This run uses the ASAP7 PDK with modified .lib files. The gates' delay, capacitance and power values were changed, so the results differ from those of the original ASAP7. The other PDK files (.lef, .gds, wire RC) are unchanged.

<file path="src/rtl/alu_seq.sv">
// rtl/alu_seq.sv - execute-stage ALU with valid/ready handshake, iterative multiply and divide
module alu_seq #(
    parameter int BIT_WIDTH = 32,
    parameter int TAG_WIDTH = 5
) (
    input  logic                 clk,
    input  logic                 reset,
    input  logic                 flush,
    input  logic                 in_valid,
    output logic                 in_ready,
    input  logic [4:0]           alu_fn,
    input  logic [BIT_WIDTH-1:0] in1,
    input  logic [BIT_WIDTH-1:0] in2,
    input  logic [TAG_WIDTH-1:0] in_tag,
    output logic                 out_valid,
    input  logic                 out_ready,
    output logic [BIT_WIDTH-1:0] out,
    output logic [TAG_WIDTH-1:0] out_tag,
    output logic                 div_zero,
    output logic                 busy
);
    localparam int SHW = $clog2(BIT_WIDTH);
    localparam logic [SHW-1:0] LAST_CNT = SHW'(BIT_WIDTH - 2);

    localparam logic [4:0] FN_ADD  = 5'h00, FN_SUB  = 5'h01, FN_AND  = 5'h02, FN_OR   = 5'h03;
    localparam logic [4:0] FN_XOR  = 5'h04, FN_NOR  = 5'h05, FN_NAND = 5'h06, FN_XNOR = 5'h07;
    localparam logic [4:0] FN_EQ   = 5'h08, FN_NE   = 5'h09, FN_LT   = 5'h0A, FN_LE   = 5'h0B;
    localparam logic [4:0] FN_GT   = 5'h0C, FN_GE   = 5'h0D, FN_T    = 5'h0E, FN_F    = 5'h0F;
    localparam logic [4:0] FN_SLL  = 5'h10, FN_SRL  = 5'h11, FN_SRA  = 5'h12, FN_MUL  = 5'h13;
    localparam logic [4:0] FN_MULH = 5'h14, FN_DIV  = 5'h15, FN_REM  = 5'h16;

    typedef enum logic [1:0] {S_IDLE, S_MUL, S_DIV, S_DONE} state_t;

    state_t                state_q, state_d;
    logic [SHW-1:0]        cnt_q, cnt_d;
    logic [BIT_WIDTH-1:0]  acc_q, acc_d, lo_q, lo_d, opnd_q, opnd_d;
    logic                  hi_sel_q, hi_sel_d;
    logic [BIT_WIDTH-1:0]  out_q, out_d;
    logic [TAG_WIDTH-1:0]  out_tag_q, out_tag_d;
    logic                  div_zero_q, div_zero_d;

    logic                  accept, is_mul_fn, is_div_fn;
    logic [SHW-1:0]        shamt;
    logic [BIT_WIDTH-1:0]  alu_res;
    logic [BIT_WIDTH-1:0]  s_acc, s_lo, s_opnd;
    logic [BIT_WIDTH:0]    mul_sum, div_shift, div_diff;
    logic [BIT_WIDTH-1:0]  mul_acc, mul_lo, div_acc, div_lo;
    logic                  div_ge;

    assign in_ready  = !reset && !flush && (state_q == S_IDLE || (state_q == S_DONE && out_ready));
    assign accept    = in_valid && in_ready;
    assign is_mul_fn = (alu_fn == FN_MUL) || (alu_fn == FN_MULH);
    assign is_div_fn = (alu_fn == FN_DIV) || (alu_fn == FN_REM);
    assign shamt     = in2[SHW-1:0];

    always_comb begin
        alu_res = '0;
        case (alu_fn)
            FN_ADD:  alu_res = in1 + in2;
            FN_SUB:  alu_res = in1 - in2;
            FN_AND:  alu_res = in1 & in2;
            FN_OR:   alu_res = in1 | in2;
            FN_XOR:  alu_res = in1 ^ in2;
            FN_NOR:  alu_res = ~(in1 | in2);
            FN_NAND: alu_res = ~(in1 & in2);
            FN_XNOR: alu_res = ~(in1 ^ in2);
            FN_EQ:   alu_res = BIT_WIDTH'(in1 == in2);
            FN_NE:   alu_res = BIT_WIDTH'(in1 != in2);
            FN_LT:   alu_res = BIT_WIDTH'(in1 < in2);
            FN_LE:   alu_res = BIT_WIDTH'(in1 <= in2);
            FN_GT:   alu_res = BIT_WIDTH'(in1 > in2);
            FN_GE:   alu_res = BIT_WIDTH'(in1 >= in2);
            FN_T:    alu_res = BIT_WIDTH'(1);
            FN_F:    alu_res = '0;
            FN_SLL:  alu_res = in1 << shamt;
            FN_SRL:  alu_res = in1 >> shamt;
            FN_SRA:  alu_res = $signed(in1) >>> shamt;
            default: alu_res = '0;
        endcase
    end

    // The accept edge performs the first iteration straight from the operand inputs,
    // so an iterative op finishes BIT_WIDTH edges after it is accepted.
    always_comb begin
        s_acc  = accept ? '0 : acc_q;
        s_lo   = accept ? (is_div_fn ? in1 : in2) : lo_q;
        s_opnd = accept ? (is_div_fn ? in2 : in1) : opnd_q;

        mul_sum = {1'b0, s_acc} + (s_lo[0] ? {1'b0, s_opnd} : '0);
        mul_acc = mul_sum[BIT_WIDTH:1];
        mul_lo  = {mul_sum[0], s_lo[BIT_WIDTH-1:1]};

        // Partial remainder stays below the divisor, so the borrow bit alone decides the step.
        div_shift = {s_acc, s_lo[BIT_WIDTH-1]};
        div_diff  = div_shift - {1'b0, s_opnd};
        div_ge    = !div_diff[BIT_WIDTH];
        div_acc   = div_ge ? div_diff[BIT_WIDTH-1:0] : div_shift[BIT_WIDTH-1:0];
        div_lo    = {s_lo[BIT_WIDTH-2:0], div_ge};
    end

    always_comb begin
        state_d    = state_q;
        cnt_d      = cnt_q;
        acc_d      = acc_q;
        lo_d       = lo_q;
        opnd_d     = opnd_q;
        hi_sel_d   = hi_sel_q;
        out_d      = out_q;
        out_tag_d  = out_tag_q;
        div_zero_d = div_zero_q;
        if (flush) begin
            state_d = S_IDLE;
            cnt_d   = '0;
        end else if (accept) begin
            out_tag_d  = in_tag;
            div_zero_d = 1'b0;
            cnt_d      = '0;
            hi_sel_d   = (alu_fn == FN_MULH) || (alu_fn == FN_REM);
            if (is_mul_fn) begin
                acc_d   = mul_acc;
                lo_d    = mul_lo;
                opnd_d  = in1;
                state_d = S_MUL;
            end else if (is_div_fn && in2 == '0) begin
                out_d      = (alu_fn == FN_DIV) ? '1 : in1;
                div_zero_d = 1'b1;
                state_d    = S_DONE;
            end else if (is_div_fn) begin
                acc_d   = div_acc;
                lo_d    = div_lo;
                opnd_d  = in2;
                state_d = S_DIV;
            end else begin
                out_d   = alu_res;
                state_d = S_DONE;
            end
        end else begin
            case (state_q)
                S_MUL, S_DIV: begin
                    acc_d = (state_q == S_MUL) ? mul_acc : div_acc;
                    lo_d  = (state_q == S_MUL) ? mul_lo : div_lo;
                    cnt_d = cnt_q + SHW'(1);
                    if (cnt_q == LAST_CNT) begin
                        out_d   = hi_sel_q ? acc_d : lo_d;
                        state_d = S_DONE;
                    end
                end
                S_DONE: if (out_ready) state_d = S_IDLE;
                default: ;
            endcase
        end
    end

    always_ff @(posedge clk or posedge reset) begin
        if (reset) begin
            state_q    <= S_IDLE;
            cnt_q      <= '0;
            acc_q      <= '0;
            lo_q       <= '0;
            opnd_q     <= '0;
            hi_sel_q   <= 1'b0;
            out_q      <= '0;
            out_tag_q  <= '0;
            div_zero_q <= 1'b0;
        end else begin
            state_q    <= state_d;
            cnt_q      <= cnt_d;
            acc_q      <= acc_d;
            lo_q       <= lo_d;
            opnd_q     <= opnd_d;
            hi_sel_q   <= hi_sel_d;
            out_q      <= out_d;
            out_tag_q  <= out_tag_d;
            div_zero_q <= div_zero_d;
        end
    end

    assign out_valid = (state_q == S_DONE);
    assign busy      = (state_q == S_MUL) || (state_q == S_DIV);
    assign out       = out_q;
    assign out_tag   = out_tag_q;
    assign div_zero  = div_zero_q;
endmodule

</file>
<file path="config.mk">
export PLATFORM = asap7
export DESIGN_NAME = alu_seq
export DESIGN_NICKNAME = d
export VERILOG_FILES = /design/src/rtl/alu_seq.sv
export SDC_FILE = /design/constraint.sdc
export NUM_CORES = 1
export LEC_CHECK = 0
export BUFFER_PORTS_ARGS = -buffer_cell BUFx2_ASAP7_75t_R
export CORE_AREA = 1 1 22 43.1
export CORNER = TC
export DETAILED_ROUTE_END_ITERATION = 16
export DIE_AREA = 0 0 23 44.1
export GPL_TIMING_DRIVEN = 0
export PLACE_DENSITY = 0.68
export SYNTH_ARGS = -nofsm -noshare
export SYNTH_HDL_FRONTEND = slang
export SYNTH_SLANG_ARGS = --single-unit
export TC_NLDM_LIB_FILES = /design/modified/asap7sc7p5t_AO_RVT_TT_nldm_211120.lib /design/modified/asap7sc7p5t_INVBUF_RVT_TT_nldm_220122.lib /design/modified/asap7sc7p5t_OA_RVT_TT_nldm_211120.lib /design/modified/asap7sc7p5t_SIMPLE_RVT_TT_nldm_211120.lib /design/modified/asap7sc7p5t_SEQ_RVT_TT_nldm_220123.lib
</file>
<file path="constraint.sdc">
# times in ps, capacitances in fF
create_clock -name clk -period 1260 [get_ports clk]
set_input_delay 126 -clock clk [delete_from_list [all_inputs] [get_ports clk]]
set_output_delay 126 -clock clk [all_outputs]
set_load 1 [all_outputs]
</file>
<file path="asap7_excerpts/config.mk">
# From asap7/config.mk (excerpt)
# A value set with ?= is a default, which the design's own settings replace.
export DONT_USE_CELLS          = *x1p*_ASAP7* *xp*_ASAP7*
export DONT_USE_CELLS          += SDF* ICG*
export IO_PLACER_H             ?= M4
export IO_PLACER_V             ?= M5
export PLACE_DENSITY ?= 0.60
export MIN_ROUTING_LAYER       ?= M2
export MIN_CLK_ROUTING_LAYER   ?= M4
export MAX_ROUTING_LAYER       ?= M7
</file>
<file path="asap7_excerpts/tech.lef">
# From asap7/lef/asap7_tech_1x_201209.lef (excerpt)
LAYER M2
  TYPE ROUTING ;
  DIRECTION HORIZONTAL ;
  WIDTH 0.018 ;
  PITCH 0.045 0.036 ;
END M2
LAYER M3
  TYPE ROUTING ;
  DIRECTION VERTICAL ;
  PITCH 0.036 ;
  WIDTH 0.018 ;
END M3
LAYER M4
  TYPE ROUTING ;
  DIRECTION HORIZONTAL ;
  PITCH 0.048 ;
  WIDTH 0.024 ;
END M4
LAYER M5
  TYPE ROUTING ;
  DIRECTION VERTICAL ;
  PITCH 0.048 ;
  WIDTH 0.024 ;
END M5
LAYER M6
  TYPE ROUTING ;
  DIRECTION HORIZONTAL ;
  PITCH 0.064 ;
  WIDTH 0.032 ;
END M6
LAYER M7
  TYPE ROUTING ;
  DIRECTION VERTICAL ;
  PITCH 0.064 ;
  WIDTH 0.032 ;
  TYPE ROUTING ;
  DIRECTION VERTICAL ;
END M7
# From asap7/lef/asap7sc7p5t_28_R_1x_220121a.lef (excerpt)
SITE asap7sc7p5t
  CLASS CORE ;
  SIZE 0.054 BY 0.270 ;
END asap7sc7p5t
</file>
<file path="asap7_excerpts/setRC.tcl">
# From asap7/setRC.tcl (excerpt)
# kohm/um and fF/um, for estimates until the routed wires are extracted.
set_layer_rc -layer M2 -resistance 4.62311E-02 -capacitance 1.84542E-01
set_layer_rc -layer M3 -resistance 3.63251E-02 -capacitance 1.53955E-01
set_layer_rc -layer M4 -resistance 2.03083E-02 -capacitance 1.89434E-01
set_layer_rc -layer M5 -resistance 1.93005E-02 -capacitance 1.71593E-01
set_layer_rc -layer M6 -resistance 1.18619E-02 -capacitance 1.76146E-01
set_layer_rc -layer M7 -resistance 1.25311E-02 -capacitance 1.47030E-01
set_wire_rc -signal -resistance 3.23151E-02 -capacitance 1.73323E-01
set_wire_rc -clock -resistance 5.13971E-02 -capacitance 1.44549E-01
</file>
<file path="asap7_excerpts/modified/cells.lib">
/* Modified .lib (not the original ASAP7 values) */
/* Excerpt of the modified library that the flow read. Cells: for some kinds of gate, the type with
   the most total area after synthesis (run 1). Some cells of the worst setup path after layout (run
   1) are included. Delay tables are given for some arcs of that path, cut to the rows and columns
   near its slews and loads. Where several tables fit an arc's edges, the slowest sets its delay;
   tables that set no delay on this path are left out. The other tables are samples, cut to their
   first index points. All files have the units and conditions of the first. Everything else is left
   out. */
/* /design/modified/asap7sc7p5t_AO_RVT_TT_nldm_211120.lib (modified) */
library (asap7sc7p5t_AO_RVT_TT_nldm_211120) {
  delay_model : table_lookup;
  capacitive_load_unit (1,ff);
  leakage_power_unit : "1pW";
  time_unit : "1ps";
  voltage_unit : "1V";
  nom_voltage : 0.7;
  lu_table_template (delay_template_7x7_x1) {
    variable_1 : input_net_transition;
    variable_2 : total_output_net_capacitance;
  }
  power_lut_template (power_template_7x7_x1) {
    variable_1 : input_transition_time;
    variable_2 : total_output_net_capacitance;
  }
  cell (AO21x1_ASAP7_75t_R) {
    area : 0.08748;
    leakage_power () {
      value : 89.7864;
    }
    pin (Y) {
      direction : output;
      function : "(A1 * A2) + (B)";
      max_capacitance : 46.08;
      timing () {
        related_pin : "A2";
        timing_sense : positive_unate;
        timing_type : combinational;
        cell_rise (delay_template_7x7_x1) {
          index_1 ("20, 40");
          index_2 ("0.72, 1.44, 2.88");
          values ( \
            "13.3706, 15.4386, 19.2391", \
            "15.8975, 18.0201, 21.9178" \
          );
        }
      }
      internal_power () {
        related_pin : "B";
        when : "(!A1 * !A2)";
        rise_power (power_template_7x7_x1) {
          index_1 ("5, 10");
          index_2 ("0.72, 1.44");
          values ( \
            "0.107136, 0.111434", \
            "0.102727, 0.106781" \
          );
        }
      }
    }
    pin (A1) {
      direction : input;
      capacitance : 0.467061;
      rise_capacitance : 0.467061;
      fall_capacitance : 0.459882;
    }
    pin (A2) {
      direction : input;
      capacitance : 0.478817;
      rise_capacitance : 0.478817;
      fall_capacitance : 0.478472;
    }
    pin (B) {
      direction : input;
      capacitance : 0.479419;
      rise_capacitance : 0.474188;
      fall_capacitance : 0.479419;
    }
  }
}
/* /design/modified/asap7sc7p5t_INVBUF_RVT_TT_nldm_220122.lib (modified) */
library (asap7sc7p5t_INVBUF_RVT_TT_nldm_211120) {
  lu_table_template (delay_template_7x7_x1) {
    variable_1 : input_net_transition;
    variable_2 : total_output_net_capacitance;
  }
  power_lut_template (power_template_7x7_x1) {
    variable_1 : input_transition_time;
    variable_2 : total_output_net_capacitance;
  }
  cell (BUFx2_ASAP7_75t_R) {
    area : 0.0729;
    leakage_power () {
      value : 88.6769;
    }
    pin (Y) {
      direction : output;
      function : "A";
      max_capacitance : 92.16;
      timing () {
        related_pin : "A";
        timing_sense : positive_unate;
        timing_type : combinational;
        cell_rise (delay_template_7x7_x1) {
          index_1 ("20, 40, 80");
          index_2 ("2.88, 5.76, 11.52, 23.04");
          values ( \
            "21.6878, 26.8048, 36.5839, 56.0294", \
            "26.384, 31.5545, 41.3754, 60.7709", \
            "32.7148, 37.9228, 47.7964, 67.2378" \
          );
        }
      }
      internal_power () {
        related_pin : "A";
        rise_power (power_template_7x7_x1) {
          index_1 ("5, 10");
          index_2 ("1.44, 2.88");
          values ( \
            "0.333683, 0.34964", \
            "0.326684, 0.341316" \
          );
        }
      }
    }
    pin (A) {
      direction : input;
      capacitance : 0.480851;
      rise_capacitance : 0.480851;
      fall_capacitance : 0.480807;
    }
  }
  cell (INVx1_ASAP7_75t_R) {
    area : 0.04374;
    leakage_power () {
      value : 33.2532;
    }
    pin (Y) {
      direction : output;
      function : "!A";
      max_capacitance : 46.08;
      timing () {
        related_pin : "A";
        timing_sense : negative_unate;
        timing_type : combinational;
        cell_fall (delay_template_7x7_x1) {
          index_1 ("40, 80");
          index_2 ("0.72, 1.44");
          values ( \
            "7.29795, 9.80243", \
            "9.54663, 13.0448" \
          );
        }
      }
    }
    pin (A) {
      direction : input;
      capacitance : 0.495942;
      rise_capacitance : 0.495942;
      fall_capacitance : 0.495718;
    }
  }
}
/* /design/modified/asap7sc7p5t_OA_RVT_TT_nldm_211120.lib (modified) */
library (asap7sc7p5t_OA_RVT_TT_nldm_211120) {
  lu_table_template (delay_template_7x7_x1) {
    variable_1 : input_net_transition;
    variable_2 : total_output_net_capacitance;
  }
  cell (OA21x2_ASAP7_75t_R) {
    area : 0.10206;
    leakage_power () {
      value : 67.5724;
    }
    pin (Y) {
      direction : output;
      function : "(A1 * B) + (A2 * B)";
      max_capacitance : 92.16;
    }
    pin (A1) {
      direction : input;
      capacitance : 0.604606;
      rise_capacitance : 0.596388;
      fall_capacitance : 0.604606;
    }
    pin (A2) {
      direction : input;
      capacitance : 0.637531;
      rise_capacitance : 0.636477;
      fall_capacitance : 0.637531;
    }
    pin (B) {
      direction : input;
      capacitance : 0.624193;
      rise_capacitance : 0.624193;
      fall_capacitance : 0.615971;
    }
  }
  cell (OAI22x1_ASAP7_75t_R) {
    area : 0.1458;
    pin (Y) {
      direction : output;
      function : "(!A1 * !A2) + (!B1 * !B2)";
      max_capacitance : 46.08;
      timing () {
        related_pin : "A1";
        timing_sense : negative_unate;
        timing_type : combinational;
        when : "(!A2 * B1 * !B2)";
        cell_rise (delay_template_7x7_x1) {
          index_1 ("20, 40");
          index_2 ("2.88, 5.76");
          values ( \
            "22.0205, 33.0205", \
            "26.7151, 37.9903" \
          );
        }
      }
    }
    pin (A1) {
      direction : input;
      capacitance : 1.16659;
      rise_capacitance : 1.1491;
      fall_capacitance : 1.16659;
    }
    pin (A2) {
      direction : input;
      capacitance : 1.31694;
      rise_capacitance : 1.31694;
      fall_capacitance : 1.31486;
    }
    pin (B1) {
      direction : input;
      capacitance : 1.06684;
      rise_capacitance : 1.06501;
      fall_capacitance : 1.06684;
    }
    pin (B2) {
      direction : input;
      capacitance : 1.22275;
      rise_capacitance : 1.22275;
      fall_capacitance : 1.20587;
    }
  }
}
/* /design/modified/asap7sc7p5t_SIMPLE_RVT_TT_nldm_211120.lib (modified) */
library (asap7sc7p5t_SIMPLE_RVT_TT_nldm_211120) {
  lu_table_template (delay_template_7x7_x1) {
    variable_1 : input_net_transition;
    variable_2 : total_output_net_capacitance;
  }
  cell (AND2x2_ASAP7_75t_R) {
    area : 0.08748;
    leakage_power () {
      value : 64.408;
    }
    pin (Y) {
      direction : output;
      function : "(A * B)";
      max_capacitance : 92.16;
      timing () {
        related_pin : "B";
        timing_sense : positive_unate;
        timing_type : combinational;
        cell_rise (delay_template_7x7_x1) {
          index_1 ("10, 20, 40, 80");
          index_2 ("1.44, 2.88, 5.76, 11.52, 23.04");
          values ( \
            "11.7835, 13.8025, 17.314, 23.903, 36.7172", \
            "13.4905, 15.4946, 19.0165, 25.5975, 38.4511", \
            "16.3439, 18.3971, 21.9595, 28.517, 41.3745", \
            "20.1182, 22.1936, 25.7834, 32.4149, 45.334" \
          );
        }
      }
    }
    pin (A) {
      direction : input;
      capacitance : 0.478493;
      rise_capacitance : 0.478493;
      fall_capacitance : 0.465402;
    }
    pin (B) {
      direction : input;
      capacitance : 0.521059;
      rise_capacitance : 0.520765;
      fall_capacitance : 0.521059;
    }
  }
  cell (MAJx2_ASAP7_75t_R) {
    area : 0.13122;
    leakage_power () {
      value : 96.3541;
    }
    pin (Y) {
      direction : output;
      function : "(A * B) + (A * C) + (B * C)";
      max_capacitance : 92.16;
      timing () {
        related_pin : "A";
        timing_sense : positive_unate;
        timing_type : combinational;
        cell_rise (delay_template_7x7_x1) {
          index_1 ("5, 10, 20");
          index_2 ("1.44, 2.88");
          values ( \
            "18.5355, 21.8246", \
            "19.7973, 23.0798", \
            "22.564, 25.8337" \
          );
        }
      }
    }
    pin (A) {
      direction : input;
      capacitance : 0.478094;
      rise_capacitance : 0.477803;
      fall_capacitance : 0.478094;
    }
    pin (B) {
      direction : input;
      capacitance : 0.902168;
      rise_capacitance : 0.895016;
      fall_capacitance : 0.902168;
    }
    pin (C) {
      direction : input;
      capacitance : 0.767208;
      rise_capacitance : 0.767208;
      fall_capacitance : 0.766542;
    }
  }
  cell (NAND2x1_ASAP7_75t_R) {
    area : 0.08748;
    leakage_power () {
      value : 56.566;
    }
    pin (Y) {
      direction : output;
      function : "(!A) + (!B)";
      max_capacitance : 46.08;
      timing () {
        related_pin : "A";
        timing_sense : negative_unate;
        timing_type : combinational;
        cell_rise (delay_template_7x7_x1) {
          index_1 ("5, 10");
          index_2 ("0.72, 1.44, 2.88");
          values ( \
            "9.96202, 12.8076, 18.3579", \
            "11.6088, 14.5478, 20.0796" \
          );
        }
      }
    }
    pin (A) {
      direction : input;
      capacitance : 1.01989;
      rise_capacitance : 1.01989;
      fall_capacitance : 0.98259;
    }
    pin (B) {
      direction : input;
      capacitance : 1.02004;
      rise_capacitance : 1.01851;
      fall_capacitance : 1.02004;
    }
  }
  cell (NOR2x1_ASAP7_75t_R) {
    area : 0.08748;
    leakage_power () {
      value : 57.444;
    }
    pin (Y) {
      direction : output;
      function : "(!A * !B)";
      max_capacitance : 46.08;
    }
    pin (A) {
      direction : input;
      capacitance : 1.07146;
      rise_capacitance : 1.03121;
      fall_capacitance : 1.07146;
    }
    pin (B) {
      direction : input;
      capacitance : 1.08838;
      rise_capacitance : 1.08838;
      fall_capacitance : 1.08574;
    }
  }
  cell (NOR2x2_ASAP7_75t_R) {
    area : 0.1458;
    pin (Y) {
      direction : output;
      function : "(!A * !B)";
      max_capacitance : 92.16;
      timing () {
        related_pin : "A";
        timing_sense : negative_unate;
        timing_type : combinational;
        cell_rise (delay_template_7x7_x1) {
          index_1 ("20, 40, 80");
          index_2 ("11.52, 23.04, 46.08");
          values ( \
            "27.9263, 46.6193, 83.9528", \
            "32.3464, 51.0532, 88.4913", \
            "40.0881, 60.017, 97.4055" \
          );
        }
      }
    }
    pin (A) {
      direction : input;
      capacitance : 2.06595;
      rise_capacitance : 1.99302;
      fall_capacitance : 2.06595;
    }
    pin (B) {
      direction : input;
      capacitance : 2.19439;
      rise_capacitance : 2.19439;
      fall_capacitance : 2.18657;
    }
  }
  cell (OR3x1_ASAP7_75t_R) {
    area : 0.08748;
    leakage_power () {
      value : 48.4054;
    }
    pin (Y) {
      direction : output;
      function : "(A) + (B) + (C)";
      max_capacitance : 46.08;
      timing () {
        related_pin : "B";
        timing_sense : positive_unate;
        timing_type : combinational;
        cell_rise (delay_template_7x7_x1) {
          index_1 ("40, 80, 160");
          index_2 ("0.72, 1.44");
          values ( \
            "18.1982, 20.6949", \
            "22.6375, 25.155", \
            "28.2797, 30.9658" \
          );
        }
      }
    }
    pin (A) {
      direction : input;
      capacitance : 0.597424;
      rise_capacitance : 0.597424;
      fall_capacitance : 0.595306;
    }
    pin (B) {
      direction : input;
      capacitance : 0.558593;
      rise_capacitance : 0.54716;
      fall_capacitance : 0.558593;
    }
    pin (C) {
      direction : input;
      capacitance : 0.558881;
      rise_capacitance : 0.546383;
      fall_capacitance : 0.558881;
    }
  }
  cell (TIEHIx1_ASAP7_75t_R) {
    area : 0.04374;
    leakage_power () {
      value : 0.385807;
    }
    pin (H) {
      direction : output;
      function : "1";
    }
  }
  cell (XNOR2x2_ASAP7_75t_R) {
    area : 0.16038;
    leakage_power () {
      value : 132.461;
    }
    pin (Y) {
      direction : output;
      function : "(A * B) + (!A * !B)";
      max_capacitance : 92.16;
      timing () {
        related_pin : "A";
        timing_sense : positive_unate;
        timing_type : combinational;
        when : "B";
        cell_rise (delay_template_7x7_x1) {
          index_1 ("5, 10");
          index_2 ("1.44, 2.88");
          values ( \
            "19.8862, 23.2423", \
            "20.9348, 24.2904" \
          );
        }
      }
    }
    pin (A) {
      direction : input;
      capacitance : 0.972655;
      rise_capacitance : 0.968393;
      fall_capacitance : 0.972655;
    }
    pin (B) {
      direction : input;
      capacitance : 0.940348;
      rise_capacitance : 0.940348;
      fall_capacitance : 0.83577;
    }
  }
}
/* /design/modified/asap7sc7p5t_SEQ_RVT_TT_nldm_220123.lib (modified) */
library (asap7sc7p5t_SEQ_RVT_TT_nldm_220123) {
  lu_table_template (delay_template_7x7) {
    variable_1 : input_net_transition;
    variable_2 : total_output_net_capacitance;
  }
  power_lut_template (passive_power_template_7x1) {
    variable_1 : input_transition_time;
  }
  cell (DFFASRHQNx1_ASAP7_75t_R) {
    area : 0.37908;
    leakage_power () {
      value : 135.621;
    }
    pin (QN) {
      direction : output;
      function : "IQN";
      max_capacitance : 46.08;
      timing () {
        related_pin : "CLK";
        timing_sense : non_unate;
        timing_type : rising_edge;
        cell_rise (delay_template_7x7) {
          index_1 ("5, 10");
          index_2 ("0.72, 1.44, 2.88");
          values ( \
            "32.3102, 35.5777, 40.951", \
            "33.3967, 36.6632, 42.0402" \
          );
        }
      }
    }
    pin (CLK) {
      direction : input;
      capacitance : 0.555479;
      rise_capacitance : 0.555479;
      fall_capacitance : 0.553315;
      internal_power () {
        when : "(!D * !RESETN * !SETN * !QN)";
        rise_power (passive_power_template_7x1) {
          index_1 ("5, 10, 20");
          values ( \
            "0.496646, 0.491241, 0.482164" \
          );
        }
      }
    }
    pin (D) {
      direction : input;
      capacitance : 0.674015;
      rise_capacitance : 0.674015;
      fall_capacitance : 0.670506;
    }
    pin (RESETN) {
      direction : input;
      capacitance : 0.887748;
      rise_capacitance : 0.887748;
      fall_capacitance : 0.884789;
    }
    pin (SETN) {
      direction : input;
      capacitance : 1.29534;
      rise_capacitance : 1.29269;
      fall_capacitance : 1.29534;
    }
    ff (IQN,IQNN) {
      clear : "!SETN";
      clocked_on : "CLK";
      next_state : "!D";
      preset : "!RESETN";
    }
  }
}
</file>
(results with the modified .lib)
# == After elaboration in Yosys (flattened, before gate mapping) ==
# Index checks and enable logic that the tools add are counted.
# W data, S select, Z words.
# word_totals
output_inout_bits,41
register_bits,142
inputBits,79
# op_classes
shift,3
n_lt_le_gt_ge,4
add_sub_neg,5
mux,44
n_reduce_logical,27
eq_ne,34
n_bitwise,7
# op_table
operator,n
$mux W32,30
$pmux W32 S18,1
$not A32 Y32,3
$eq A5 B5 Y1 const B,8
$eq A5 B4 Y1 const B,7
$add A32 B32 Y33,1
$sub A33 B32 Y33,1
$add A32 B32 Y32,1
$and A32 B32 Y32,1
$eq A32 B32 Y1,1
$ge A32 B32 Y1,1
$gt A32 B32 Y1,1
$le A32 B32 Y1,1
$logic_not A32 Y1,1
$lt A32 B32 Y1,1
$ne A32 B32 Y1,1
$or A32 B32 Y32,1
$shl A32 B5 Y32,1
$shr A32 B5 Y32,1
$sshr A32 B5 Y32,1
$sub A32 B32 Y32,1
$xor A32 B32 Y32,1
$eq A5 B3 Y1 const B,4
$mux W5,3
other kinds (28),51

# == Logic depth before layout (Yosys ltp) ==
# Gate-level depths: netlist (run 1).
# depth
depth_word,13
mapped_depth,27

# == Worst setup path before layout (run 1) ==
# Ideal clock, no wire load.
# synth_path
path_kind,input-to-reg
startpoint,in flush
endpoint,reg out_q[25] (netlist: out[25])
setup_ps,4.8
setup_slack_ps,581.7
cell_stages,26
n_path_buf,9
t_arrival_ps,673.4
t_required_ps,1255.2
cell_sequence,BUFx3 > NOR2x2 > AND2x2 > AND2x2 > BUFx2 > BUFx2 > BUFx2 > BUFx2 > BUFx2 > BUFx2 > BUFx2 > OR3x1 > INVx1 > FAx1 > INVx1 > OA211x2 > AO21x1 > OAI22x1 > OA211x2 > OR4x1 > AO21x1 > OAI21x1 > OR4x1 > OA21x2 > AO32x1 > BUFx2
# synth_between
elab_chain_cells,12
word_cells_on_any_way,23
cone_classes,2 x add/sub; 2 x eq/ne; 11 x mux; 1 x bitwise; 7 x reduce/logical
# synth_rtl
element,line,source
"start, declared",8,"input logic flush,"
$logic_not A1 Y1,50,assign in_ready = !reset && !flush && (state_q == S_IDLE || (state_q == S_DONE && out_ready));
$logic_and A1 B1 Y1 (2 in a row),50,
$logic_and A1 B1 Y1,51,assign accept = in_valid && in_ready;
$mux W32 (on tied branches),"86, 85, 87",
$sub A33 B32 Y33 or $mux W32 (tied branches),"95, 89",
$mux W32 or $add A32 B32 Y33 (tied branches),"97, 89",
$mux W32,140,acc_d = (state_q == S_MUL) ? mul_acc : div_acc;
$mux W32,144,out_d = hi_sel_q ? acc_d : lo_d;
$mux W32,143,if (cnt_q == LAST_CNT) begin
$mux W32,138,case (state_q)
$mux W32,114,end else if (accept) begin
"end signal, assigned",172,out_q <= out_d;
"end, declared",38,"logic [BIT_WIDTH-1:0] out_q, out_d;"
# Parallel ways exist; a longest one is shown, timed or not. The select of a mux whose other input is x is not followed.
# A chain may end at the register's enable or synchronous reset.

# == Worst setup path in the final report (run 1) ==
# Same ends and word-level chain as after synthesis.

# == Cells and area after synthesis (run 1), for the excerpt's cell types ==
# synth_cell_usage
cell_type,n,total_area_um2
DFFASRHQNx1,142,53.829
AO21x1,495,43.303
BUFx2,387,28.212
OA21x2,252,25.719
NAND2x1,285,24.932
AND2x2,246,21.520
XNOR2x2,108,17.321
NOR2x1,172,15.047
OR3x1,154,13.472
MAJx2,94,12.335
INVx1,234,10.235
OAI22x1,25,3.645
NOR2x2,2,0.292
TIEHIx1,1,0.044
types not in the excerpt (36),1328,164.900
total,3925,434.805

# == Cell delays on the worst setup path of the routed design (run 1) ==
# Extracted parasitics: loads include the wires, and delays are computed at the effective capacitance, not at the whole load.
# layout_launch
path_kind,input-to-reg
input_arrival_ps,126.0
# layout_path_arcs
cell_type,pins,edges,wire_delay_in_ps,in_slew_ps,load_cap_fF,cell_delay_ps
BUFx3,A to Y,fall to fall,0.0,0.2,10.51,20.1
NOR2x2,A to Y,fall to rise,4.9,30.5,14.12,31.9
AND2x2,B to Y,rise to rise,0.5,60.0,2.78,20.1
AND2x2,B to Y,rise to rise,0.2,10.5,11.57,23.1
BUFx2,A to Y,rise to rise,2.2,33.7,9.07,34.7
BUFx2,A to Y,rise to rise,1.0,39.6,12.92,37.2
BUFx2,A to Y,rise to rise,12.7,68.4,14.09,47.2
BUFx2,A to Y,rise to rise,2.5,61.5,17.83,51.7
BUFx2,A to Y,rise to rise,1.7,76.5,10.01,44.0
BUFx2,A to Y,rise to rise,0.8,43.5,9.97,38.7
BUFx2,A to Y,rise to rise,0.9,42.7,14.85,44.9
OR3x1,B to Y,rise to rise,4.1,64.5,0.67,20.7
[... 2 more ...],n/a,n/a,n/a,n/a,n/a,n/a
INVx1,A to Y,rise to fall,0.9,74.2,0.51,8.2
OA211x2,C to Y,fall to fall,0.0,9.7,0.59,34.7
AO21x1,A2 to Y,fall to fall,0.0,12.1,4.19,20.5
OAI22x1,A1 to Y,fall to rise,1.3,22.3,3.92,26.2
OA211x2,A1 to Y,rise to rise,0.8,45.3,2.95,39.8
OR4x1,B to Y,rise to rise,0.8,21.0,3.23,23.0
AO21x1,A2 to Y,rise to rise,1.0,26.8,2.12,17.9
OAI21x1,A2 to Y,rise to fall,0.5,15.0,3.51,17.4
OR4x1,C to Y,fall to fall,0.8,26.9,0.70,32.2
OA21x2,B to Y,fall to fall,0.1,11.2,0.51,16.5
AO32x1,A3 to Y,fall to fall,0.0,7.8,0.70,19.2
BUFx2,A to Y,fall to fall,0.1,7.4,0.88,15.4
# layout_path_end
t_arrival_ps,894.5
t_required_ps,1323.1
setup_slack_ps,428.6

(results with the modified .lib)
==> summary.txt, run 1 <==
Ys Warns: 1
Die Wd: 23 um
Routed Wire Length: 21400 um
Slew headroom: 50.6%
Placed Cells: 4470
Avg Cell Area, Syn: 0.111 um2
Drt initial violations: 1429
Async set-reset flop share out of synthesis: 100%
Fill cell count: 5146
Slew Limit Fails: 0
Wire per inst: 4.74 um
Max Cap Viol: 0
Critical path class: in -> reg
CP Data Arrival Time: 894 ps
Die Y: 44.1 um
Vias in the first global route: 39.3k
Status: complete, no violations
Predominant post-synthesis flop cell: DFFASRHQNx1
Min cycle time layout: 831 ps
Final Hold Fails: 0
Hold Crit Class: reg -> reg
Crit path required time: 1323 ps
Placed inst area: 457 um2
RSZ-0062 raised after global routing: false
GPL Wtd Cong: 0.788
Worst hold start: lo_q[31]
CTS Sinks: 142
CTS H-tree depth: 4
Total chip power: 2.44 mW
Number of cells on the worst reg-to-reg path: 27
Crit path launch type: input port
FMAX: 1200 MHz
Crit-path max FO: 10
Measured slew at the worst slew-check pin: 158 ps
Port Buffers: 92
Area of the die: 0.00101 mm2
Total iterations of the first detailed-routing run: 6
Leak: 206 nW
Hold EP: lo_q[31]
Total Routing Usage GR: 24.1%
Top cells by area, synth: DFFASRHQNx1 12%, AO21x1 10%, BUFx2 6.5%, OA21x2 5.9%, NAND2x1 5.7%
CORE AREA: 877 um2
Reg2reg end: out[25]
Final ANT Viol Nets: 0
Root buffer cell: BUFx8
Post-Synthesis Cells: 3925
Worst path most repeated cell: BUFx2
Cell taking the most area after synthesis: DFFASRHQNx1
CTS tree: done
Core Rows: 155
Area growth syn-to-layout: 7.62%
CP Capture Type: register
Setup Viol. Count Final: 0
DR WL M4: 2260 um
Routed vias: 45.3k
Routed M3 length: 10700 um
Period utilization: 66.0%
Ant diodes: 0
Hold Path Depth: 1
Maximum vdd drop: 2.63 mV
Flops & latches, synth: 142
Clk_skew: 12.3 ps
Power Dens Cells: 5210 mW/mm2
Final Cell Area: 468 um2
GRT overflow: 0
Commonest non-fill, non-tap cell in the layout: AO21x1
NumNets Final: 4262
DPL Wire Length: 18100 um
Skew-Pair Late Insertion Delay: 74 ps
Worst reg-to-reg setup slack: 429 ps
Layout Cells excl Fill: 4502
CP max stage cell: BUFx2
Sequential area share after synthesis: 12.4%
FF-to-FF Start: state_q[1]
CTS clk-pin slew, worst paths: 14 ps
Initial Util: 49.6%
Number of remaining DRC errors: 0
Global-route wire length before repair: 27800 um
Top cell type's share of synthesized area: 12.4%
M2 WL: 4310 um
Clock buffer count from CTS: 17
Post-CTS sizing: 0
CTS Buffer Depth: 2
Post-synthesis cell type count: 50
CTS Hold Bufs: 0
Num ports: 120
Most frequent cells in the layout: 495 x AO21x1, 479 x BUFx2, 285 x NAND2x1
Fin Setup TNS: 0 ps
Share of post-route cells with drive strength above 1: 40.3%
Largest net degree at the start of global routing: 64
Postcts setup bufs: 0
Largest stage delay, worst path: 52 ps
Mapped Area: 435 um2
Vias/cell: 10.1
## kinds of logic (layout without fill, tap and decap cells)
kind of cell	Yosys count	after routing	share of synthesized area, %
AO/OA/AOI/OAI	1573	1573	41.5
AND/OR/NAND/NOR	1297	1297	27.3
buffers and inverters	637	763	9.25
XOR/XNOR	177	177	6.53
flip-flops	142	142	12.4
adder cells (fa/ha/maj)	98	98	3.02
other	1	142	0.0101
## worst max-delay path, delay by kind of cell
kind	cells	cell delay, ps
AO/OA/AOI/OAI	8	192
AND/OR/NAND/NOR	6	151
buffers and inverters	11	348
adder cells (fa/ha/maj)	1	40
## power breakdown
part / switching (mW) / total (mW) / leakage [nW] / internal, mW
Clock: 0.0886 / 0.291 / 7.82 / 0.203
Combinational: 0.760 / 1.72 / 186 / 0.959
Sequential: 0.0462 / 0.430 / 12.3 / 0.383
Total: 0.895 / 2.44 / 206 / 1.54
## worst max path at each step
stage / start / to
4_1_cts: state_q[1] / out[25]
2_1_floorplan: flush / out[25]
5_1_grt: state_q[1] / out[25]
3_5_place_dp: flush / out[25]
3_3_place_gp: flush / out[25]
6_report: flush / out[25]
## sequential cells by signal (all words and copies together) (netlist names)
register  count
acc_q        32
out_tag       5
opnd_q       32
cnt_q         5
div_zero      1
state_q       2
out          32
hi_sel_q      1
lo_q         32
## layout make-up
class	instances	area (um2)	share of cell area (%)
clock inverters	14	5.02	1.07
multi-input cells	3145	341	72.8
tie cells	142	6.21	1.33
inverters	234	10.3	2.19
plain buffers	403	30.0	6.41
flip-flops and latches	142	53.8	11.5
well taps	310	9.04	1.93
clock buffers	18	5.51	1.18
repair buffers	94	7.35	1.57
## Yosys cell counts (4+ instances only)
cell,number
OR4x1,77
AOI21x1,148
OR2x2,103
AND4x1,76
AO21x1,495
OR5x1,16
BUFx3,7
AO32x1,60
NOR3x1,7
DFFASRHQNx1,142
AO22x1,47
AOI22x1,21
BUFx6f,4
OR3x1,154
NOR2x1,172
OA211x2,190
OA22x2,17
OAI22x1,25
BUFx2,387
AO211x2,6
INVx1,234
MAJx2,94
OA33x2,8
NAND2x1,285
AND3x1,126
XNOR2x2,108
FAx1,4
AO221x1,98
AND5x1,11
OA21x2,252
AND2x2,246
AOI211x1,29
AO31x2,15
OA31x2,36
XOR2x2,68
NAND3x1,17
AOI221x1,11
OAI21x1,106
BUFx4f,5
## through the flow
stage / utilization (%) / hold WS, ps / setup slack, ps
after floorplan: - / 33.6 / 582
after global placement: 52.1 / 35.0 / 392
after detailed placement: 52.2 / 35.2 / 388
after CTS: 53.4 / 34.9 / 458
after global routing: 53.4 / 36.1 / 436
final: 53.4 / 34.9 / 429
## routing by layer
| layer | vias to the layer above | global-route usage, % | share of wire [%] |
|---|---|---|---|
| M1 | 14600 | - | - |
| M2 | 23700 | 33.1 | 20 |
| M3 | 5099 | 53.2 | 50 |
| M4 | 1844 | 4.53 | 11 |
| M5 | 61 | 27.0 | 19 |
| M6 | 28 | 0.0245 | 0.15 |
| M7 | - | 0.631 | 0.36 |
(Power assumes the default switching activity.)
==> inputs of run 2 (changes only) <==
--- a/config.mk
+++ b/config.mk
@@ -5,13 +5,14 @@
 export SDC_FILE = /design/constraint.sdc
 export NUM_CORES = 1
 export LEC_CHECK = 0
+export ABC_AREA = 1
 export BUFFER_PORTS_ARGS = -buffer_cell BUFx2_ASAP7_75t_R
-export CORE_AREA = 1 1 22 43.1
+export CORE_AREA = 1 1 22.7 44.4
 export CORNER = TC
 export DETAILED_ROUTE_END_ITERATION = 16
-export DIE_AREA = 0 0 23 44.1
+export DIE_AREA = 0 0 23.7 45.4
 export GPL_TIMING_DRIVEN = 0
-export PLACE_DENSITY = 0.68
+export PLACE_DENSITY = 0.71
 export SYNTH_ARGS = -nofsm -noshare
 export SYNTH_HDL_FRONTEND = slang
 export SYNTH_SLANG_ARGS = --single-unit
==> constraint.sdc (replaced) <==
# times in ps, capacitances in fF
create_clock -name clk -period 710 [get_ports clk]
set_input_delay 71 -clock clk [delete_from_list [all_inputs] [get_ports clk]]
set_output_delay 71 -clock clk [all_outputs]
set_load 1 [all_outputs]
(results with the modified .lib)
==> run 2 against run 1 <==
Effect of this change:
- die area increased by 6.1%
- power increased by 60%
- synthesized area increased by 6.4%
- final cell count increased by 21%
- routed wire length decreased by 15%
- synthesized cell count increased by 24%
- cell area increased by 6.2%
- largest power group unchanged
==> summary.txt, run 2 <==
Root buffer cell: BUFx16f (was BUFx8)
Final Cell Area: 497 um2 (was 468 um2)
Status: complete, no violations (unchanged)
Postcts setup bufs: 0 (unchanged)
GRT overflow: 0 (unchanged)
Total iterations of the first detailed-routing run: 4 (was 6)
RSZ-0062 raised after global routing: false (unchanged)
Post-CTS sizing: 0 (unchanged)
Most frequent cells in the layout: 1265 x INVx1, 695 x AOI21x1, 525 x AND2x2 (was 495 x AO21x1, 479 x BUFx2, 285 x NAND2x1)
Crit-path leading delay family: compound AO/OA/AOI/OAI gates (was buffers and inverters)
Flops & latches, synth: 142 (unchanged)
Predominant post-synthesis flop cell: DFFASRHQNx1 (unchanged)
Number of cells on the worst reg-to-reg path: 27 (unchanged)
CP Data Arrival Time: 529 ps (was 894 ps)
CP max stage cell: DFFASRHQNx1 (was BUFx2)
Crit path launch type: register (was input port)
DR WL M4: 1360 um (was 2260 um)
Avg Cell Area, Syn: 0.0950 um2 (was 0.111 um2)
Largest net degree at the start of global routing: 60 (was 64)
CTS clk-pin slew, worst paths: 15 ps (was 14 ps)
CORE AREA: 935 um2 (was 877 um2)
Area growth syn-to-layout: 7.41% (was 7.62%)
Commonest cells in the netlist: 1266 x INVx1, 695 x AOI21x1, 525 x AND2x2 (was 495 x AO21x1, 387 x BUFx2, 285 x NAND2x1)
Final Hold Fails: 0 (unchanged)
Sequential area share after synthesis: 11.6% (was 12.4%)
FF-to-FF Start: state_q[1] (unchanged)
Power Dens Cells: 7840 mW/mm2 (was 5210 mW/mm2)
Die Y: 45.4 um (was 44.1 um)
Core Rows: 160 (was 155)
Hold Slack: 26.1 ps (was 34.9 ps)
Async set-reset flop share out of synthesis: 100% (unchanged)
Critical Path End: out[19] (was out[25])
GPL Wtd Cong: 0.771 (was 0.788)
Crit-path max FO: 10 (unchanged)
Top cells by area, synth: AOI21x1 18%, INVx1 12%, DFFASRHQNx1 12%, AND2x2 9.9%, OA21x2 8.5% (was DFFASRHQNx1 12%, AO21x1 10%, BUFx2 6.5%, OA21x2 5.9%, NAND2x1 5.7%)
Top-count cell post-synth: INVx1 (was AO21x1)
Top Usage Layer GRT: M3 (unchanged)
Clk_skew: 11.2 ps (was 12.3 ps)
CTS Hold Bufs: 0 (unchanged)
Number of remaining DRC errors: 0 (unchanged)
FMAX: 2080 MHz
Initial Util: 49.5% (was 49.6%)
Share of post-route cells with drive strength above 1: 29.4% (was 40.3%)
Routed Wire Length: 18100 um (was 21400 um)
Global-route wire length before repair: 24500 um (was 27800 um)
Worst path most repeated cell: AOI21x1 (was BUFx2)
Clock buffer count from CTS: 17 (unchanged)
Skew-Pair Late Insertion Delay: 62 ps (was 74 ps)
Num ports: 120 (unchanged)
Drt initial violations: 669 (was 1429)
Crit path required time: 757 ps (was 1323 ps)
Routed M3 length: 9850 um (was 10700 um)
Worst reg-to-reg setup slack: 228 ps (was 429 ps)
Top cell type's share of synthesized area: 17.5% (was 12.4%)
CTS Buffer Depth: 2 (unchanged)
Mapped Area: 463 um2 (was 435 um2)
M4 usage: 2.14% (was 4.53%)
Ys Warns: 1 (unchanged)
CTS Sinks: 142 (unchanged)
Post-Synthesis Cells: 4869 (was 3925)
Total Routing Usage GR: 19.8% (was 24.1%)
Ant diodes: 0 (unchanged)
DPL Wire Length: 16200 um (was 18100 um)
Routed vias: 43.3k (was 45.3k)
Critical path class: reg -> reg (was in -> reg)
Worst path bufs/invs: 10 (was 11)
M3 global-route usage: 46.6% (was 53.2%)
CTS H-tree depth: 4 (unchanged)
CP Capture Type: register (unchanged)
Fin Setup TNS: 0 ps (unchanged)
Post-synthesis cell type count: 47 (was 50)
CTS tree: done (unchanged)
Placed inst area: 485 um2 (was 457 um2)
Final ANT Viol Nets: 0 (unchanged)
Reg2reg end: out[19] (was out[25])
Vias/cell: 7.94 (was 10.1)
Port Buffers: 84 (was 92)
Max Cap Viol: 0 (unchanged)
Slew headroom: 53.0% (was 50.6%)
Measured slew at the worst slew-check pin: 150 ps (was 158 ps)
Min cycle time layout: 482 ps
Maximum vdd drop: 4.44 mV (was 2.63 mV)
Vias in the first global route: 39.6k (was 39.3k)
M2 WL: 3760 um (was 4310 um)
Hold Crit Class: in -> async (was reg -> reg)
Origin of the worst setup path: state_q[1] (was flush)
Setup Viol. Count Final: 0 (unchanged)
Largest stage delay, worst path: 47 ps (was 52 ps)
M2 GRT Util: 26.0% (was 33.1%)
Leak: 238 nW (was 206 nW)
Die Wd: 23.7 um (was 23 um)
Area of the die: 0.00108 mm2 (was 0.00101 mm2)
NumNets Final: 5198 (was 4262)
Slew Limit Fails: 0 (unchanged)
Period utilization: 67.9%
Commonest non-fill, non-tap cell in the layout: INVx1 (was AO21x1)
Cell taking the most area after synthesis: AOI21x1 (was DFFASRHQNx1)
Wire per inst: 3.33 um (was 4.74 um)
WP depth: 27 (was 26)
==> run 2: cell count changes after synthesis, moves of 135 or more <==
cell	before	now
BUFx2	387	200
AND2x2	246	525
AND3x1	126	264
NOR2x1	172	449
INVx1	234	1266
NAND2x1	285	101
AOI21x1	148	695
OA21x2	252	387
OR3x1	154	17
AO21x1	495	252
==> run 2: cells by family after synthesis <==
logic type / share of synthesized area, %
AOI/OAI and AO/OA: 41.1
xor gates and xnor gates: 1.93
adders and majority gates: 1.06
buffers and inverters: 17.2
DFF: 11.6
other: 0.00945
and+or+nand+nor: 27.1
==> run 2: worst register-to-register path, delay by kind of cell, from the launching register on <==
| kind | cells | stage delay [ps] |
|---|---|---|
| AO/OA/AOI/OAI | 11 | 174 |
| AND/OR/NAND/NOR | 5 | 87 |
| buffers and inverters | 10 | 130 |
| adder cells (fa/ha/maj) | 1 | 29 |
| flip-flops | 1 | 47 |
==> run 2: area by class of cell <==
class                   instances  area, um2
plain buffers                 258       21.5
clock buffers                  17       7.32
clock inverters                15       4.67
fillers                      5505        438
inverters                    1312       58.1
multi-input cells            3156        329
flip-flops and latches        142       53.8
well taps                     320       9.33
tie cells                     142       6.21
repair buffers                 86       6.77
==> run 2: per-stage QoR <==
| stage | power [mW] | setup WS, ps | instances | utilization, % |
|---|---|---|---|---|
| after floorplan | 2.85 | 312 | 5010 | - |
| after global placement | 3.19 | 217 | 5414 | 51.8 |
| after detailed placement | 3.21 | 217 | 5416 | 51.9 |
| after CTS | 3.85 | 239 | 5448 | 53.1 |
| after global routing | 3.97 | 223 | 5448 | 53.1 |
| final | 3.90 | 228 | 5448 | 53.1 |
==> run 2: worst min path at each step <==
stage | slack (ps) | start | to
global route | 25 | reset | out_tag[0]
CTS | 20 | reset | out_tag[0]
detailed placement | 36 | lo_q[8] | lo_q[8]
global placement | 36 | acc_q[29] | acc_q[29]
floorplan | 33 | acc_q[15] | acc_q[15]
finish | 26 | reset | out_tag[0]
==> run 2: routing by layer <==
| layer | up-vias | share of wire [%] |
|---|---|---|
| M1 | 15800 | - |
| M2 | 22800 | 21 |
| M3 | 3382 | 54 |
| M4 | 1198 | 7.5 |
| M5 | 26 | 17 |
| M6 | 24 | 0.017 |
| M7 | - | 0.76 |
==> run 2: power by group <==
part	internal [mW]	total (mW)	switching (mW)
Clock	0.494	0.649	0.155
Combinational	1.24	2.55	1.32
Sequential	0.625	0.697	0.0721
==> inputs of run 3 (changes only) <==
--- a/config.mk
+++ b/config.mk
@@ -12,7 +12,7 @@
 export DETAILED_ROUTE_END_ITERATION = 16
 export DIE_AREA = 0 0 23.7 45.4
 export GPL_TIMING_DRIVEN = 0
-export PLACE_DENSITY = 0.71
+export PLACE_DENSITY = 0.68
 export SYNTH_ARGS = -nofsm -noshare
 export SYNTH_HDL_FRONTEND = slang
 export SYNTH_SLANG_ARGS = --single-unit
==> constraint.sdc (replaced) <==
# times in ps, capacitances in fF
create_clock -name clk -period 448 [get_ports clk]
set_input_delay 44.8 -clock clk [delete_from_list [all_inputs] [get_ports clk]]
set_output_delay 44.8 -clock clk [all_outputs]
set_load 1 [all_outputs]
(results with the modified .lib)
==> run 3 against run 2 <==
Effect of this change:
- maximum frequency up 10%
- sequential share of layout area about the same
- hold slack worse by 19 ps
- critical endpoint is now acc_q[0]
- largest power group unchanged
==> summary.txt, run 3 (synthesis results as in run 2) <==
Leak: 238 nW (about the same)
Wire per inst: 3.38 um (was 3.33 um)
DPL Wire Length: 16400 um (was 16200 um)
Placed Cells: 5416 (unchanged)
Hold Slack: 6.81 ps (was 26.1 ps)
FF-to-FF Start: state_q[1] (unchanged)
Fin worst setup slack: 10.8 ps (was 228 ps)
Number of remaining DRC errors: 0 (unchanged)
Total chip power: 6.17 mW (was 3.90 mW)
Commonest non-fill, non-tap cell in the layout: INVx1 (unchanged)
Origin of the worst setup path: state_q[1] (unchanged)
Final ANT Viol Nets: 0 (unchanged)
Initial Util: 49.5% (unchanged)
Slew headroom: 51.3% (was 53.0%)
Share of post-route cells with drive strength above 1: 29.4% (about the same)
Area of the die: 0.00108 mm2 (unchanged)
RSZ-0062 raised after global routing: false (unchanged)
Min cycle time layout: 437 ps (was 482 ps)
Worst hold start: in_tag[4]
CTS Buffer Depth: 2 (unchanged)
Largest stage delay, worst path: 46 ps (was 47 ps)
Vias/cell: 7.93 (was 7.94)
Ant diodes: 0 (unchanged)
GPL Wtd Cong: 0.751 (was 0.771)
Worst path most repeated cell: BUFx3 (was AOI21x1)
Fin Setup TNS: 0 ps (unchanged)
Crit-path max FO: 10 (unchanged)
Maximum vdd drop: 7.59 mV (was 4.44 mV)
Layout Cells excl Fill: 5450 (was 5448)
Power Dens Cells: 12400 mW/mm2 (was 7840 mW/mm2)
GRT overflow: 0 (unchanged)
Routed vias: 43.2k (was 43.3k)
Crit path launch type: register (unchanged)
Port Buffers: 84 (unchanged)
Pre-CTS setup slack: -26.9 ps (was 217 ps)
Area growth syn-to-layout: 7.15% (was 7.41%)
CTS Sinks: 142 (unchanged)
Status: complete, no violations (unchanged)
Setup Viol. Count Final: 0 (unchanged)
Core Rows: 160 (unchanged)
Routed Wire Length: 18400 um (was 18100 um)
CP max stage cell: DFFASRHQNx1 (unchanged)
Clk_skew: 11.1 ps (was 11.2 ps)
Clock buffer count from CTS: 17 (unchanged)
CTS clk-pin slew, worst paths: 14 ps (was 15 ps)
Crit-path leading delay family: buffers and inverters (was compound AO/OA/AOI/OAI gates)
M3 global-route usage: 47.2% (was 46.6%)
Final Hold Fails: 0 (unchanged)
Sequence of cells on the critical path: INVx1, AND3x1, INVx1, AOI21x1, AND2x4, INVx1, BUFx3, BUFx3, BUFx3, NOR2x2, OA21x2, NOR2x1, INVx1, BUFx3, BUFx3, AOI211x1, AOI21x1
M2 GRT Util: 26.8% (was 26.0%)
CP Capture Type: register (unchanged)
FMAX: 2290 MHz (was 2080 MHz)
Die Y: 45.4 um (unchanged)
Crit path required time: 491 ps (was 757 ps)
Root buffer cell: BUFx16f (unchanged)
Measured slew at the worst slew-check pin: 156 ps (was 150 ps)
CTS H-tree depth: 4 (unchanged)
Num ports: 120 (unchanged)
M4 usage: 2.15% (was 2.14%)
Most frequent cells in the layout: 1265 x INVx1, 695 x AOI21x1, 525 x AND2x2 (unchanged)
Global-route wire length before repair: 24800 um (was 24500 um)
Slew Limit Fails: 0 (unchanged)
Worst path bufs/invs: 9 (was 10)
Drt initial violations: 590 (was 669)
Hold Crit Class: in -> reg (was in -> async)
Vias in the first global route: 39.7k (was 39.6k)
CTS tree: done (unchanged)
Max Cap Viol: 0 (unchanged)
Die Wd: 23.7 um (unchanged)
NumNets Final: 5200 (was 5198)
Largest net degree at the start of global routing: 60 (unchanged)
Period utilization: 97.6% (was 67.9%)
Total iterations of the first detailed-routing run: 4 (unchanged)
CORE AREA: 935 um2 (unchanged)
Total Routing Usage GR: 20.1% (was 19.8%)
CP Data Arrival Time: 480 ps (was 529 ps)
Critical path class: reg -> reg (unchanged)
Top Usage Layer GRT: M3 (unchanged)
Skew-Pair Late Insertion Delay: 63 ps (was 62 ps)
run 3: final cells by class:
class | instances | area, um2
sequential | 142 | 53.8
tie | 142 | 6.21
tap | 320 | 9.33
fill | 5618 | 440
inverter | 1312 | 58.1
clock inverter | 13 | 2.87
timing repair buffer | 90 | 7.09
clock buffer | 19 | 7.61
multi-input combinational | 3156 | 329
buffer | 256 | 21.4
run 3: worst reg2reg max path, stage by stage (launching register included):
cell         delay [ps]
DFFASRHQNx1          46
INVx1                11
AND3x1               13
INVx1                 5
AOI21x1              18
AND2x4               19
INVx1                 5
BUFx3                24
BUFx3                31
BUFx3                33
NOR2x2               37
OA21x2               31
NOR2x1               32
INVx1                17
BUFx3                28
BUFx3                43
AOI211x1             23
AOI21x1              10
run 3: where the power goes:
| group | total [mW] | switching (mW) | leakage [nW] | internal (mW) |
|---|---|---|---|---|
| combinational | 4.06 | 2.09 | 217 | 1.97 |
| sequential | 1.10 | 0.110 | 11.3 | 0.991 |
| clock | 1.01 | 0.228 | 9.64 | 0.787 |
run 3: final timing paths:
kind	slack (ps)	cells after the start	endpoint
setup / recovery	11	17	acc_q[0]
hold / removal	7	3	out_tag[4]
max in group asynchronous	249	5	out[27]
min in group asynchronous	15	3	acc_q[3]
setup reg to reg	11	17	acc_q[0]
hold reg to reg	37	1	acc_q[29]
run 3: what timing repair did:
item                       4_1_cts  5_1_grt
resized for setup                2        4
hold endpoints to repair        13        0
hold buffers                     2        0
setup buffers                    2        0
pin swaps                        1        0
setup endpoints to repair       47       36
run 3: per-stage QoR:
step | util [%] | instance area [um2]
floorplan | - | 469
global placement | 51.8 | 484
detailed placement | 51.9 | 485
CTS | 53.0 | 496
global route | 53.0 | 496
finish | 53.0 | 496
run 3: routing by layer:
| layer | wire [um] | part of all wire, % |
|---|---|---|
| M7 | 357 | 1.9 |
| M4 | 1330 | 7.2 |
| M2 | 3900 | 21 |
| M6 | 16 | 0.087 |
| M3 | 9990 | 54 |
| M5 | 2810 | 15 |
